<file path="src/rtl/mem_arb_pkg.sv">
// Shared types and constants for the two-requester memory port arbiter.
// Optional round-robin arbitration is enabled with macro ARB_RR_EN.
package mem_arb_pkg;

    typedef enum logic [1:0] {
        IDLE  = 2'd0,
        ISSUE = 2'd1,
        WAIT  = 2'd2,
        RESP  = 2'd3
    } state_t;

    localparam logic REQ_IF = 1'b0;
    localparam logic REQ_D  = 1'b1;

    localparam int MEM_LAT_MAX = 8;
    localparam int LAT_W       = $clog2(MEM_LAT_MAX);

endpackage

</file>
<file path="src/rtl/mem_port_arbiter_arb_pick.sv">
// Combinational winner selection between IF and D requesters.
// ARB_RR_EN selects round-robin; otherwise D has fixed priority.
module arb_pick
    import mem_arb_pkg::*;
(
    input  logic i_if_valid,
    input  logic i_d_valid,
`ifdef ARB_RR_EN
    input  logic i_rr_last,
`endif
    output logic o_winner
);

`ifdef ARB_RR_EN
    always_comb begin
        o_winner = REQ_IF;
        if (i_if_valid && i_d_valid) begin
            o_winner = ~i_rr_last;
        end else if (i_d_valid) begin
            o_winner = REQ_D;
        end
    end
`else
    // D is the older instruction, so it wins any contention.
    always_comb begin
        o_winner = REQ_IF;
        if (i_d_valid) begin
            o_winner = REQ_D;
        end
    end
`endif

endmodule

</file>
<file path="src/rtl/mem_port_arbiter.sv">
// Shares one synchronous single-port RAM between IF and D requesters.
// Build with ARB_RR_EN defined for round-robin arbitration.
module mem_port_arbiter
    import mem_arb_pkg::*;
#(
    parameter int AW      = 32,
    parameter int DW      = 32,
    parameter int MEM_LAT = 1
) (
    input  logic            aclk,
    input  logic            areset,
    input  logic            if_req_valid,
    output logic            if_req_ready,
    input  logic [AW-1:0]   if_req_addr,
    output logic            if_rsp_valid,
    output logic [DW-1:0]   if_rsp_data,
    input  logic            d_req_valid,
    output logic            d_req_ready,
    input  logic            d_req_we,
    input  logic [DW/8-1:0] d_req_strb,
    input  logic [AW-1:0]   d_req_addr,
    input  logic [DW-1:0]   d_req_wdata,
    output logic            d_rsp_valid,
    output logic [DW-1:0]   d_rsp_data,
    output logic            mem_en,
    output logic            mem_we,
    output logic [DW/8-1:0] mem_strb,
    output logic [AW-1:0]   mem_addr,
    output logic [DW-1:0]   mem_wdata,
    input  logic [DW-1:0]   mem_rdata,
    output logic            arb_busy
);

    generate
        if (MEM_LAT < 1 || MEM_LAT > MEM_LAT_MAX) begin : g_bad_lat
            $error("mem_port_arbiter: MEM_LAT must be 1..8");
        end
    endgenerate

    state_t            r_state;
    state_t            w_next;
    logic [LAT_W-1:0]  r_lat_cnt;
    logic              r_owner;
    logic              r_we;
    logic [DW/8-1:0]   r_strb;
    logic [AW-1:0]     r_addr;
    logic [DW-1:0]     r_wdata;
    logic [DW-1:0]     r_rsp_data;
    logic              w_winner;
    logic              w_idle;
    logic              w_issue;
    logic              w_hs;
    logic              w_lat_done;

`ifdef ARB_RR_EN
    logic              r_rr_last;
`endif

    arb_pick u_pick (
        .i_if_valid (if_req_valid),
        .i_d_valid  (d_req_valid),
`ifdef ARB_RR_EN
        .i_rr_last  (r_rr_last),
`endif
        .o_winner   (w_winner)
    );

    // Ready is masked during reset so every output reads 0.
    assign w_idle       = (r_state == IDLE) && !areset;
    assign if_req_ready = w_idle && if_req_valid && (w_winner == REQ_IF);
    assign d_req_ready  = w_idle && d_req_valid && (w_winner == REQ_D);
    assign w_hs         = if_req_ready || d_req_ready;
    assign w_issue      = (r_state == ISSUE);
    assign w_lat_done   = (r_state == WAIT) && (r_lat_cnt == '0);

    always_ff @(posedge aclk or posedge areset) begin
        if (areset) begin
            r_state <= IDLE;
        end else begin
            r_state <= w_next;
        end
    end

    always_comb begin
        w_next = r_state;
        unique case (r_state)
            IDLE:    if (w_hs) w_next = ISSUE;
            ISSUE:   w_next = WAIT;
            WAIT:    if (w_lat_done) w_next = RESP;
            RESP:    w_next = IDLE;
            default: w_next = IDLE;
        endcase
    end

    always_ff @(posedge aclk or posedge areset) begin
        if (areset) begin
            r_lat_cnt  <= '0;
            r_owner    <= REQ_IF;
            r_we       <= 1'b0;
            r_strb     <= '0;
            r_addr     <= '0;
            r_wdata    <= '0;
            r_rsp_data <= '0;
        end else begin
            if (d_req_ready) begin
                r_owner <= REQ_D;
                r_we    <= d_req_we;
                r_strb  <= d_req_strb;
                r_addr  <= d_req_addr;
                r_wdata <= d_req_wdata;
            end else if (if_req_ready) begin
                r_owner <= REQ_IF;
                r_we    <= 1'b0;
                r_strb  <= '0;
                r_addr  <= if_req_addr;
                r_wdata <= '0;
            end
            if (w_issue) begin
                r_lat_cnt <= LAT_W'(MEM_LAT - 1);
            end else if (r_state == WAIT && !w_lat_done) begin
                r_lat_cnt <= r_lat_cnt - LAT_W'(1);
            end
            if (w_lat_done) begin
                r_rsp_data <= r_we ? '0 : mem_rdata;
            end
        end
    end

`ifdef ARB_RR_EN
    always_ff @(posedge aclk or posedge areset) begin
        if (areset) begin
            r_rr_last <= REQ_IF;
        end else if (w_hs) begin
            r_rr_last <= w_winner;
        end
    end
`endif

    assign if_rsp_valid = (r_state == RESP) && (r_owner == REQ_IF);
    assign d_rsp_valid  = (r_state == RESP) && (r_owner == REQ_D);
    assign if_rsp_data  = r_rsp_data;
    assign d_rsp_data   = r_rsp_data;

    assign mem_en    = w_issue;
    assign mem_we    = w_issue && r_we;
    assign mem_strb  = w_issue ? r_strb : '0;
    assign mem_addr  = w_issue ? r_addr : '0;
    assign mem_wdata = w_issue ? r_wdata : '0;
    assign arb_busy  = (r_state != IDLE);

endmodule

</file>
<file path="config.mk">
export PLATFORM = ihp-sg13g2
export DESIGN_NAME = mem_port_arbiter
export DESIGN_NICKNAME = d
export VERILOG_FILES = /design/src/rtl/mem_arb_pkg.sv /design/src/rtl/mem_port_arbiter_arb_pick.sv /design/src/rtl/mem_port_arbiter.sv
export SDC_FILE = /design/constraint.sdc
export NUM_CORES = 1
export LEC_CHECK = 0
export BUFFER_PORTS_ARGS = -buffer_cell sg13g2_buf_2
export CORE_UTILIZATION = 40
export CTS_CLUSTER_SIZE = 5
export DETAILED_ROUTE_END_ITERATION = 12
export GPL_TIMING_DRIVEN = 0
export PLACE_DENSITY = 0.69
export SKIP_LAST_GASP = 1
export SYNTH_ARGS = -nofsm -noshare
export SYNTH_HDL_FRONTEND = slang
export SYNTH_SLANG_ARGS = --single-unit
</file>
<file path="constraint.sdc">
create_clock -name aclk -period 2.6 [get_ports aclk]
set_input_delay 0.26 -clock aclk [delete_from_list [all_inputs] [get_ports aclk]]
set_output_delay 0.26 -clock aclk [all_outputs]
set_load 0.03 [all_outputs]
</file>
Yosys cells after proc, flatten, opt, wreduce, memory -nomap -nowiden
Index checks and enable logic that the tools add are counted.
{ "classes": {"add_sub_neg": 1, "eq_ne": 5, "n_mux": 19, "bitwise_logic": 2, "n_reduce_logical": 19} }
{ "ops": {"columns": ["operator", "count"], "rows": [
  ["32-bit 2-to-1 mux", 7],
  ["4-bit 2-to-1 mux", 3],
  ["1-bit logical AND", 10],
  ["2-bit one-hot mux with 4 select lines", 1],
  ["3-bit 2-to-1 mux", 2],
  ["2-bit nonzero test", 3],
  ["2-bit == test, second input constant", 2],
  ["1-bit 2-to-1 mux", 4],
  ["2-bit 2-to-1 mux", 2],
  ["2-bit != test, second input constant", 2],
  ["3-bit zero test", 1],
  ["3-bit by 1-bit subtractor with 3-bit output, second input constant", 1],
  ["2-bit by 1-bit == test with 1-bit output, second input constant", 1],
  ["1-bit zero test", 2],
  ["2-bit zero test", 1],
  ["1-bit inverter", 2],
  ["2-bit AND reduction", 1],
  ["1-bit logical OR", 1]
]} }
{ "word_totals": {"register_bits": 107, "output_inout_bits": 139, "word_cells": 54} }

Logic depth before layout (Yosys ltp)
Gate-level depths: netlist of the first run.
{ "logic_depth": {"word_depth": 7, "depth_mapped": 7} }

Modules after synthesis
Synthesis of the first run repeated with hierarchy kept, for this count alone.
{ "hier_totals": {"cells_unflattened": 519, "area_unflattened_um2": 9783.2} }
{ "by_module_without_submodules": {"columns": ["mod", "instances", "cells_each", "area_per_inst_um2", "seq_area_each_um2"], "rows": [
  ["mem_port_arbiter", 1, 518, 9775.9, 5241.8],
  ["arb_pick", 1, 1, 7.3, 0.0]
]} }

Worst setup path before layout of the first run
Ideal clock, no wire load.
{ "synth_timing": {"kind": "register -> output", "startpoint": "register r_state[0]", "endpoint": "output port mem_wdata[23]", "arrival_time_ns": 0.829, "slack_ns": 1.511, "stages_incl_launch_ff": 7, "n_path_buf": 3, "cell_sequence": "dfrbpq_1 buf_16 inv_1 nor2_1 buf_2 buf_2 and2_1"} }
{ "synth_via": {"elab_chain_cells": 2} }
{ "synth_rtl": {"columns": ["item", "line_no", "rtl"], "rows": [
  ["from (decl)", "mem_port_arbiter.sv:40", "state_t r_state;"],
  ["from (signal assigned)", "mem_port_arbiter.sv:80", "r_state <= w_next;"],
  ["2-bit by 1-bit == test with 1-bit output", "mem_port_arbiter.sv:73", "assign w_issue = (r_state == ISSUE);"],
  ["via mem_en", "mem_port_arbiter.sv:25", "output logic mem_en,"],
  ["32-bit 2-to-1 mux", "mem_port_arbiter.sv:148", "assign mem_wdata = w_issue ? r_wdata : '0;"],
  ["to (decl)", "mem_port_arbiter.sv:29", "output logic [DW-1:0] mem_wdata,"]
]} }
The timed path passes the listed nets, and every way through them passes these cells.

Worst setup path in the final report of the first run
{ "layout_timing": {"startpoint": "register r_state[0]", "endpoint": "output port if_req_ready"} }
{ "layout_via": {"elab_chain_cells": 4} }
{ "layout_rtl": {"columns": ["item", "line_no", "rtl"], "rows": [
  ["2-bit zero test", "mem_port_arbiter.sv:69", "assign w_idle = (r_state == IDLE) && !areset;"],
  ["1-bit logical AND", "mem_port_arbiter.sv:69", null],
  ["1-bit logical AND (2 in series)", "mem_port_arbiter.sv:70", "assign if_req_ready = w_idle && if_req_valid && (w_winner == REQ_IF);"],
  ["to (decl)", "mem_port_arbiter.sv:13", "output logic if_req_ready,"]
]} }
No other way between the ends.

==> results.py, run 1 <==
metrics = {
    "run_status": {
        "status": "complete, but fails checks",
        "violations": "fanout limit",
    },
    "logic_synthesis": {
        "yosysTopAreaCell": "dfrbpq_1",
        "ys_warn_count": 1,
        "synth_nets": 726,
        "syn_area_sq_mm": 0.00987,
        "synth-seq-cells": 107,
        "synth.distinct_cells": 24,
        "synth_compound_area_frac": 0.115,
        "synth.top_cell.area_share": 0.531,
        "yosys.area_share.xor_xnor": 0.00147,
        "synth_comb_area_leader": "simple AND/OR/NAND/NOR gates",
        "synth_ff_type": "dfrbpq_1",
        "seq_area_frac_synth": 0.531,
        "netlist_top_cells_area": "dfrbpq_1 53%, and2_1 6.6%, mux2_1 5.9%, inv_1 5.8%, a221oi_1 4.7%",
        "yosysMostFrequentCell": "dfrbpq_1",
        "synth-simple-area-share": 0.150,
        "synthMuxAreaShare": 0.0588,
        "netlist_top_cells_count": "107 x dfrbpq_1, 106 x inv_1, 72 x and2_1",
        "synthCells": 589,
        "syn_avg_cell_area_sq_um": 16.8,
    },
    "hold_path": {
        "hp-class": "in -> reg",
        "min_from": "d_req_we",
    },
    "route": {
        "route.detailed.drc": 0,
        "viasPerCell": 5.20,
        "vias": 4913,
        "first_pass_iters": 6,
        "routed_wl_mm": 25.8,
        "ant_nets": 0,
        "drt_iter0_markers": 240,
        "wl_per_cell_um": 27.3,
    },
    "critical_path": {
        "cp.arrival_ns": 1.72,
        "cp_common_cell": "buf_1",
        "crit_slowest_cell": "nor3_2",
        "rr_startpoint": "r_state[0]",
        "critPathKind": "reg -> out",
        "required_ns": 2.34,
        "endpoint_kind": "primary output",
        "critPathMaxFanout": 8,
        "critPathBufInv": 5,
        "rrSetupSlack_ns": 0.91,
        "critical_path.startpoint": "r_state[0]",
        "path_cells": "buf_16 -> buf_1 -> or3_1 -> nor3_2 -> buf_8 -> buf_1 -> buf_2",
        "crit_family": "buffers and inverters",
        "max_stage_delay_ns": 0.29,
        "crit_path_start_kind": "register",
    },
    "final_layout": {
        "n_fill_cell": 1354,
        "multiInputGateArea_sq_mm": 0.00321,
        "seqCellArea_sq_mm": 0.00524,
        "area_growth_pct": 37.4,
        "layout-drive-gt1-share": 0.341,
        "finalNetCount": 1078,
        "diodes": 0,
    },
    "clock_tree": {
        "post-cts-setup-buffers": 0,
        "numCtsBuffers": 17,
        "clk_latency_ns": 0.30,
        "cts.sinks": 107,
        "path_clk_slew_ns": 0.03,
        "ctsResizeCount": 0,
        "htreeDepth": 4,
        "ctsHoldBuffers": 0,
        "cts-root-buf": "buf_8",
        "tritoncts": "built",
        "clockBufferDepth": 2,
    },
    "grt": {
        "grt-ovfl-total": 0,
        "grt_pass1_vias": 5367,
        "antenna_found_initial": 0,
        "grt_pass1_wl_mm": 37.9,
        "grt_max_degree": 17,
        "grt_use_total": 0.0919,
    },
    "power": {
        "p_total_mw": 7.78,
        "irDropWorstVdd_uv": 5960,
        "power.density_mw_per_mm2": 573,
        "p_leak_nw": 769,
    },
    "floorplanning": {
        "start_util": 0.407,
        "rows": 41,
        "dieHeight_um": 192,
        "die-area_sq_mm": 0.0369,
        "io_pins": 276,
        "die_w_um": 192,
        "n_tap_cell": 0,
        "fp.coreArea_sq_mm": 0.0243,
    },
    "sta": {
        "fin_crit_ns": 1.98,
        "skew_ns": 0.00376,
        "fin_ws_ns": 0.615,
        "hold_viol_final": 0,
        "worst_pin_slew_ns": 0.348,
        "slew_headroom": 0.861,
        "fin_crit_sh": 0.763,
        "fanout_violations": 1,
        "setup_viol": 0,
        "fmax_ghz": 0.504,
        "rsz0062_at_grt": "false",
        "slew_violations": 0,
    },
    "job": {
        "max_cap_viol_count": 0,
    },
    "placement": {
        "port_buffers": 275,
        "dpl.hpwl_mm": 21.4,
        "dp_slack_ns": 0.880,
        "gp_congestion": 0.605,
    },
}
## layer usage
metal / up-vias / share of wire / global-route usage / wire length [um]
Metal1: 2670 / - / - / -
Metal2: 2195 / 0.48 / 0.200 / 12300
Metal3: 48 / 0.51 / 0.169 / 13200
Metal4: 0 / 0.011 / 0.00133 / 292
Metal5: - / 0 / 0 / 0
## final timing paths
kind / to / cells past startpoint
max: if_req_ready / 7
min: r_we / 3
max reg2reg: r_wdata[4] / 10
min reg2reg: r_addr[10] / 2
max in group asynchronous: r_addr[14] / 6
min in group asynchronous: r_wdata[25] / 4
## cell type report
class	instances	share of cell area
sequential	107	0.386
multi-input combinational	299	0.237
timing repair buffer	333	0.215
buffer	77	0.0619
clock buffer	17	0.0552
inverter	106	0.0425
clock inverter	5	0.00201
## tightest hold or removal path: stages
cell,delay [ns]
buf_2,0.06
nand3_1,0.04
o21ai_1,0.04
## registers in the layout, indices dropped and copies added, names as in the netlist
name and cells:
d_rsp_data 32, r_addr 32, r_lat_cnt 3, r_owner 1, r_state 2, r_strb 4, r_wdata 32, r_we 1
## stage by stage
stage | utilization | area [sq um] | hold WS (ns) | TNS [ns] | cells
floorplan | - | 9870 | 0.265 | 0 | 589
global placement | 0.510 | 12400 | 0.279 | -58.40 | 864
detailed placement | 0.527 | 12800 | 0.279 | 0 | 922
CTS | 0.559 | 13600 | 0.108 | 0 | 944
global route | 0.559 | 13600 | 0.107 | 0 | 944
finish | 0.559 | 13600 | 0.127 | 0 | 944
## cells in the final DEF (no fill, tap or decap), types with 32 or more instances in the layout
cell and n:
a221oi_1 32, inv_1 111, buf_1 108, dfrbpq_1 107, buf_2 284, a21oi_1 33
nand3_1 38, nor2b_1 35, and2_1 72, o21ai_1 40, mux2_1 32
## report_power, final
group / switching (mW) / total, mW / internal, mW
Combinational: 1.65 / 2.91 / 1.26
Clock: 0.477 / 1.40 / 0.927
Sequential: 0.252 / 3.46 / 3.21
Total: 2.38 / 7.78 / 5.40
## logic make-up (layout without fill, tap and decap cells)
| kind of cell | after synthesis | after routing |
|---|---|---|
| buffers and inverters | 183 | 538 |
| and+or+nand+nor | 160 | 160 |
| DFF | 107 | 107 |
| AOI/OAI and AO/OA | 106 | 106 |
| muxes | 32 | 32 |
| xor gates and xnor gates | 1 | 1 |
No activity file was read; power rests on OpenSTA's default activity.
==> run 2, diff against run 1 <==
- clock period: 2.6 -> 1.9 ns (I/O delays scaled with it)
==> run 2 against run 1 <==
Net effect:
- core utilization is 0.097 points higher
- the flow still finishes with violations (fanout limit)
- count of clock-buffer cells in the layout stayed put
- register-to-register slack got worse by 0.68 ns
- critical path type unchanged
==> results.py, run 2 (same netlist as run 1, synthesis figures left out) <==
metrics = {
    "hold_path": {
        "hold_depth": 3,
        "min_to": "r_wdata[4]",
        "min_from": "d_req_wdata[4]",
        "hp-class": "in -> reg",
    },
    "sta": {
        "fmax_ghz": 0.578,
        "slew_headroom": 0.899,
        "fin_crit_ns": 1.73,
        "slew_violations": 0,
        "hold_viol_final": 0,
        "skew_ns": 0.00519,
        "whs_ns": 0.0597,
        "fin_crit_sh": 0.911,
        "rsz0062_at_grt": "false",
        "tns_ns": 0,
        "worst_pin_slew_ns": 0.254,
        "setup_viol": 0,
        "fanout_violations": 1,
    },
    "critical_path": {
        "required_ns": 1.71,
        "critPathMaxFanout": 8,
        "cp_common_cell": "buf_2",
        "path_cells": "buf_16 -> buf_2 -> nor3_2 -> buf_2 -> and2_1 -> buf_4 -> buf_4 -> buf_2 -> buf_2",
        "reg2reg_to": "r_wdata[11]",
        "crit_slowest_cell": "dfrbpq_1",
        "crit_family": "buffers and inverters",
        "rr_startpoint": "r_state[0]",
        "r2r_cells": 10,
        "max_stage_delay_ns": 0.20,
        "critPathKind": "reg -> out",
        "critPathBufInv": 7,
        "crit_path_start_kind": "register",
        "cp.arrival_ns": 1.54,
        "endpoint_kind": "primary output",
        "rrSetupSlack_ns": 0.23,
    },
    "final_layout": {
        "final_common_cell": "buf_2",
        "area_growth_pct": 37.6,
        "n_fill_cell": 1381,
        "layout-drive-gt1-share": 0.352,
        "mostFrequentLayoutCells": "292 x buf_2, 110 x inv_1, 107 x dfrbpq_1, 99 x buf_1, 72 x and2_1",
        "seqCellArea_sq_mm": 0.00524,
        "finalNetCount": 1078,
        "multiInputGateArea_sq_mm": 0.00321,
        "diodes": 0,
        "post-route-util": 0.560,
    },
    "job": {
        "max_cap_viol_count": 0,
    },
    "clock_tree": {
        "cts-root-buf": "buf_8",
        "cts.sinks": 107,
        "tritoncts": "built",
        "numCtsBuffers": 17,
        "path_clk_slew_ns": 0.03,
        "ctsHoldBuffers": 0,
        "clockBufferDepth": 2,
        "clk_latency_ns": 0.30,
        "htreeDepth": 4,
    },
    "run_status": {
        "status": "complete, but fails checks",
        "violations": "fanout limit",
    },
    "floorplanning": {
        "io_pins": 276,
        "dieHeight_um": 192,
        "rows": 41,
        "fp.coreArea_sq_mm": 0.0243,
        "die_w_um": 192,
        "die-area_sq_mm": 0.0369,
        "start_util": 0.407,
        "n_tap_cell": 0,
    },
    "placement": {
        "dpl.hpwl_mm": 21.5,
        "gp_congestion": 0.593,
        "port_buffers": 275,
    },
    "route": {
        "wl_per_cell_um": 27.8,
        "ant_nets": 0,
        "route.detailed.drc": 0,
        "first_pass_iters": 4,
        "drt_iter0_markers": 260,
        "routed_wl_mm": 26.2,
        "viasPerCell": 5.29,
        "vias": 4998,
    },
    "power": {
        "p_total_mw": 10.7,
        "power.density_mw_per_mm2": 786,
        "p_leak_nw": 757,
        "irDropWorstVdd_uv": 10500,
    },
    "grt": {
        "grt_max_degree": 17,
        "grt_pass1_wl_mm": 38.7,
        "grt-ovfl-total": 0,
        "antenna_found_initial": 0,
        "grt_use_total": 0.0937,
        "grt_pass1_vias": 5342,
    },
}
[run 2: cell types whose count changed in the layout (fill, tap and decap cells not counted)]
cell and change:
inv_2 +1, buf_2 +8, buf_4 +1, inv_1 -1, buf_1 -9
[run 2: where the power goes]
group          internal (mW)  switching, mW  total [mW]
combinational           1.75           2.27        4.01
clock                   1.27          0.651        1.92
sequential              4.39          0.344        4.74
total                   7.41           3.26        10.7
[run 2: stage by stage]
stage | area, sq um | cells | setup WS, ns
3_5_place_dp | 12800 | 921 | 0.172
3_3_place_gp | 12400 | 864 | 0.0511
5_1_grt | 13600 | 944 | 0.0370
4_1_cts | 13600 | 944 | 0.00602
6_report | 13600 | 944 | 0.169
2_1_floorplan | 9870 | 589 | 0.565
[run 2: timing repair]
action | in CTS | in global routing
endpoints found under the setup margin | 5 | 56
pin swaps | 1 | 0
endpoints found under the hold margin | 0 | 0
gates resized for setup | 1 | 9
setup buffers | 1 | 0
[run 2: final cells by class]
type | count | share of cell area
buffer | 77 | 0.0622
clock buffer | 17 | 0.0551
clock inverter | 5 | 0.00200
inverter | 106 | 0.0426
multi-input combinational | 299 | 0.236
sequential | 107 | 0.386
timing repair buffer | 333 | 0.216
[run 2: worst max-delay path by stage]
| stage | from | endpoint | slack (ns) | cells past startpoint |
|---|---|---|---|---|
| 3_3_place_gp | areset | r_wdata[19] | 0.05 | 2 |
| 2_1_floorplan | areset | d_rsp_data[0] | 0.57 | 1 |
| 6_report | r_state[0] | d_req_ready | 0.17 | 9 |
| 4_1_cts | r_state[0] | mem_wdata[30] | 0.006 | 9 |
| 5_1_grt | r_state[0] | d_req_ready | 0.04 | 9 |
| 3_5_place_dp | r_state[0] | r_wdata[11] | 0.17 | 10 |
[run 2: layer usage]
metal | part of all wire | routed length (um) | vias to the layer above | GRT usage
Metal4 | 0.0092 | 241 | 0 | 0
Metal1 | - | - | 2668 | -
Metal5 | 0 | 0 | - | 0
Metal3 | 0.51 | 13300 | 41 | 0.171
Metal2 | 0.48 | 12700 | 2289 | 0.206
[run 2: worst register-to-register path, stage by stage, from the launching register on]
cell	delay, ns
dfrbpq_1	0.20
buf_16	0.08
buf_2	0.11
nor3_2	0.09
buf_2	0.16
and2_1	0.13
buf_4	0.10
buf_1	0.23
buf_8	0.14
buf_1	0.18
o21ai_1	0.11
==> run 3, diff against run 2 <==
- REMOVE_ABC_BUFFERS: default -> 1
- SYNTH_HIERARCHICAL: default -> 1
==> run 3 against run 2 <==
Net effect:
- sequential cell count did not move
- hold slack lost 0.0072 ns
- clock power barely moved
- core utilization decreased by 2.5 points
- the flow still finishes with violations (fanout limit)
- global-route usage down 0.36 points
- clock skew up 0.0041 ns
- cell count down 13%
- synthesized area is 0.90% lower
- critical path depth stayed put
- register-to-register slack got worse by 0.05 ns
- highest routed layer is now Metal5
- final area decreased by 4.7%
==> results.py, run 3 <==
metrics = {
    "run_status": {
        "status": "complete, but fails checks",
        "violations": "fanout limit",
    },
    "floorplanning": {
        "rows": 41,
        "n_tap_cell": 0,
        "die-area_sq_mm": 0.0366,
        "die_w_um": 191,
        "dieHeight_um": 191,
        "start_util": 0.405,
        "fp.coreArea_sq_mm": 0.0242,
        "io_pins": 276,
    },
    "logic_synthesis": {
        "synth_compound_area_frac": 0.0395,
        "seq_area_frac_synth": 0.536,
        "syn_area_sq_mm": 0.00978,
        "synth.distinct_cells": 22,
        "netlist_top_cells_count": "107 x dfrbpq_1, 97 x mux2_1, 73 x and2_1",
        "synthCells": 519,
        "syn_avg_cell_area_sq_um": 18.9,
        "synthMuxAreaShare": 0.180,
        "synth.top_cell.area_share": 0.536,
        "yosysTopAreaCell": "dfrbpq_1",
        "ys_warn_count": 4,
        "netlist_top_cells_area": "dfrbpq_1 54%, mux2_1 18%, and2_1 6.8%, o21ai_1 3.6%, nand3_1 3.5%",
        "synth_comb_area_leader": "multiplexers",
        "synth_ff_type": "dfrbpq_1",
        "yosys.area_share.xor_xnor": 0.00148,
        "yosysMostFrequentCell": "dfrbpq_1",
        "synth-seq-cells": 107,
        "synth-simple-area-share": 0.148,
    },
    "hold_path": {
        "hp-class": "in -> reg",
    },
    "sta": {
        "rsz0062_at_grt": "false",
        "worst_pin_slew_ns": 0.296,
        "setup_viol": 0,
        "fmax_ghz": 0.580,
        "slew_violations": 0,
        "fin_ws_ns": 0.176,
        "skew_ns": 0.00926,
        "fanout_violations": 1,
        "whs_ns": 0.0525,
        "slew_headroom": 0.882,
        "hold_viol_final": 0,
        "fin_crit_sh": 0.907,
        "fin_crit_ns": 1.72,
    },
    "critical_path": {
        "crit_path_start_kind": "register",
        "endpoint_kind": "register",
        "critPathMaxFanout": 8,
        "cp.arrival_ns": 1.90,
        "required_ns": 2.08,
        "critPathKind": "reg -> reg",
    },
    "final_layout": {
        "n_fill_cell": 1332,
        "area_growth_pct": 32.4,
        "final_common_cell": "buf_2",
        "layout-drive-gt1-share": 0.378,
        "diodes": 0,
        "mostFrequentLayoutCells": "290 x buf_2, 107 x dfrbpq_1, 97 x mux2_1, 73 x and2_1, 57 x buf_1",
        "finalNetCount": 954,
    },
    "route": {
        "wl_metal3_mm": 12.4,
        "route.detailed.drc": 0,
        "vias": 4511,
        "first_pass_iters": 4,
        "ant_nets": 0,
        "drt_iter0_markers": 178,
        "viasPerCell": 5.50,
        "routed_wl_mm": 25.2,
        "metal4_length_um": 405,
        "wl_per_cell_um": 30.7,
        "metal2_length_mm": 12.3,
    },
    "grt": {
        "grt_max_degree": 17,
        "grt_use_total": 0.0901,
        "antenna_found_initial": 0,
        "grt_pass1_vias": 4923,
        "grt_pass1_wl_mm": 36.9,
        "grt-ovfl-total": 0,
    },
    "clock_tree": {
        "tritoncts": "built",
        "numCtsBuffers": 17,
        "cts.sinks": 107,
        "cts-root-buf": "buf_8",
        "clockBufferDepth": 2,
        "clk_latency_ns": 0.30,
        "post-cts-setup-buffers": 0,
        "path_clk_slew_ns": 0.03,
        "htreeDepth": 4,
    },
    "power": {
        "p_leak_nw": 795,
        "p_int_mw": 7.25,
        "irDropWorstVdd_uv": 6200,
        "power.density_mw_per_mm2": 797,
        "clock_power_share": 0.187,
        "p_comb_frac": 0.342,
        "pwr-share-seq": 0.471,
        "switchingPower_mw": 3.06,
        "switching_share": 0.297,
    },
    "placement": {
        "dpl.hpwl_mm": 20.5,
        "dp_slack_ns": -0.303,
        "port_buffers": 275,
        "gp_congestion": 0.580,
    },
    "job": {
        "max_cap_viol_count": 0,
    },
}
==> run 3: layout make-up <==
class / instances / area, sq um / share of cell area
repair buffers: 350 / 3090 / 0.239
inverters: 42 / 229 / 0.0177
clock buffers: 17 / 749 / 0.0579
flip-flops and latches: 107 / 5240 / 0.405
multi-input cells: 299 / 3610 / 0.279
clock inverters: 5 / 27.2 / 0.00210
==> run 3: worst paths after layout <==
kind,startpoint,endpoint,slack [ns],depth (start not counted)
max,r_state[0],r_addr[14],0.18,9
min reg2reg,r_wdata[24],r_wdata[24],0.30,2
min in group asynchronous,areset,r_wdata[9],0.48,4
min,d_req_strb[2],r_strb[2],0.05,3
max reg2reg,r_state[0],r_addr[14],0.18,9
max in group asynchronous,areset,r_addr[1],0.80,6
==> run 3: per-stage QoR <==
step / power (mW) / std cells / instance area (sq um) / TNS (ns) / util
final: 10.3 / 820 / 12900 / 0 / 0.536
after global routing: 10.8 / 820 / 12900 / 0 / 0.536
after CTS: 10.4 / 819 / 12900 / 0 / 0.534
after detailed placement: 8.38 / 797 / 12100 / -4.88 / 0.501
after global placement: 8.27 / 723 / 11600 / -265.81 / 0.479
after floorplan: 7.05 / 448 / 9080 / -80.04 / -
==> run 3: power groups by stage <==
stage                     sequential (mW)  clock (mW)  combinational (mW)
after CTS                            4.86        1.96                3.54
after floorplan                      5.42           0                1.63
after global routing                 4.94        2.06                3.78
after global placement               4.94           0                3.34
final                                4.86        1.93                3.53
after detailed placement             4.86           0                3.51
==> run 3: worst max-delay path, stage by stage, from the launching register on <==
cell and delay [ns]:
dfrbpq_1 0.19, nor3_2 0.17, buf_2 0.15, buf_2 0.13, buf_2 0.15, and2_1 0.17
buf_2 0.15, buf_2 0.16, buf_4 0.16, mux2_1 0.17
==> run 3: cell families after synthesis <==
kind of cell / after synthesis
buf+inv: 113
simple gates: 159
xor+xnor: 1
flops: 107
compound gates: 42
mux: 97
==> run 3: layer usage <==
layer / GRT usage / share of wire / vias to the layer above
Metal1: - / - / 2357
Metal2: 0.205 / 0.49 / 2082
Metal3: 0.159 / 0.49 / 70
Metal4: 0.000731 / 0.016 / 2
Metal5: 0 / 0.0019 / -
==> run 3: repair_timing <==
item                                   CTS  global route
endpoints found under the hold margin    0             1
hold buffers                             0             1
gates resized for setup                 10             9
pin swaps                                0             0
setup endpoints to repair               52            71
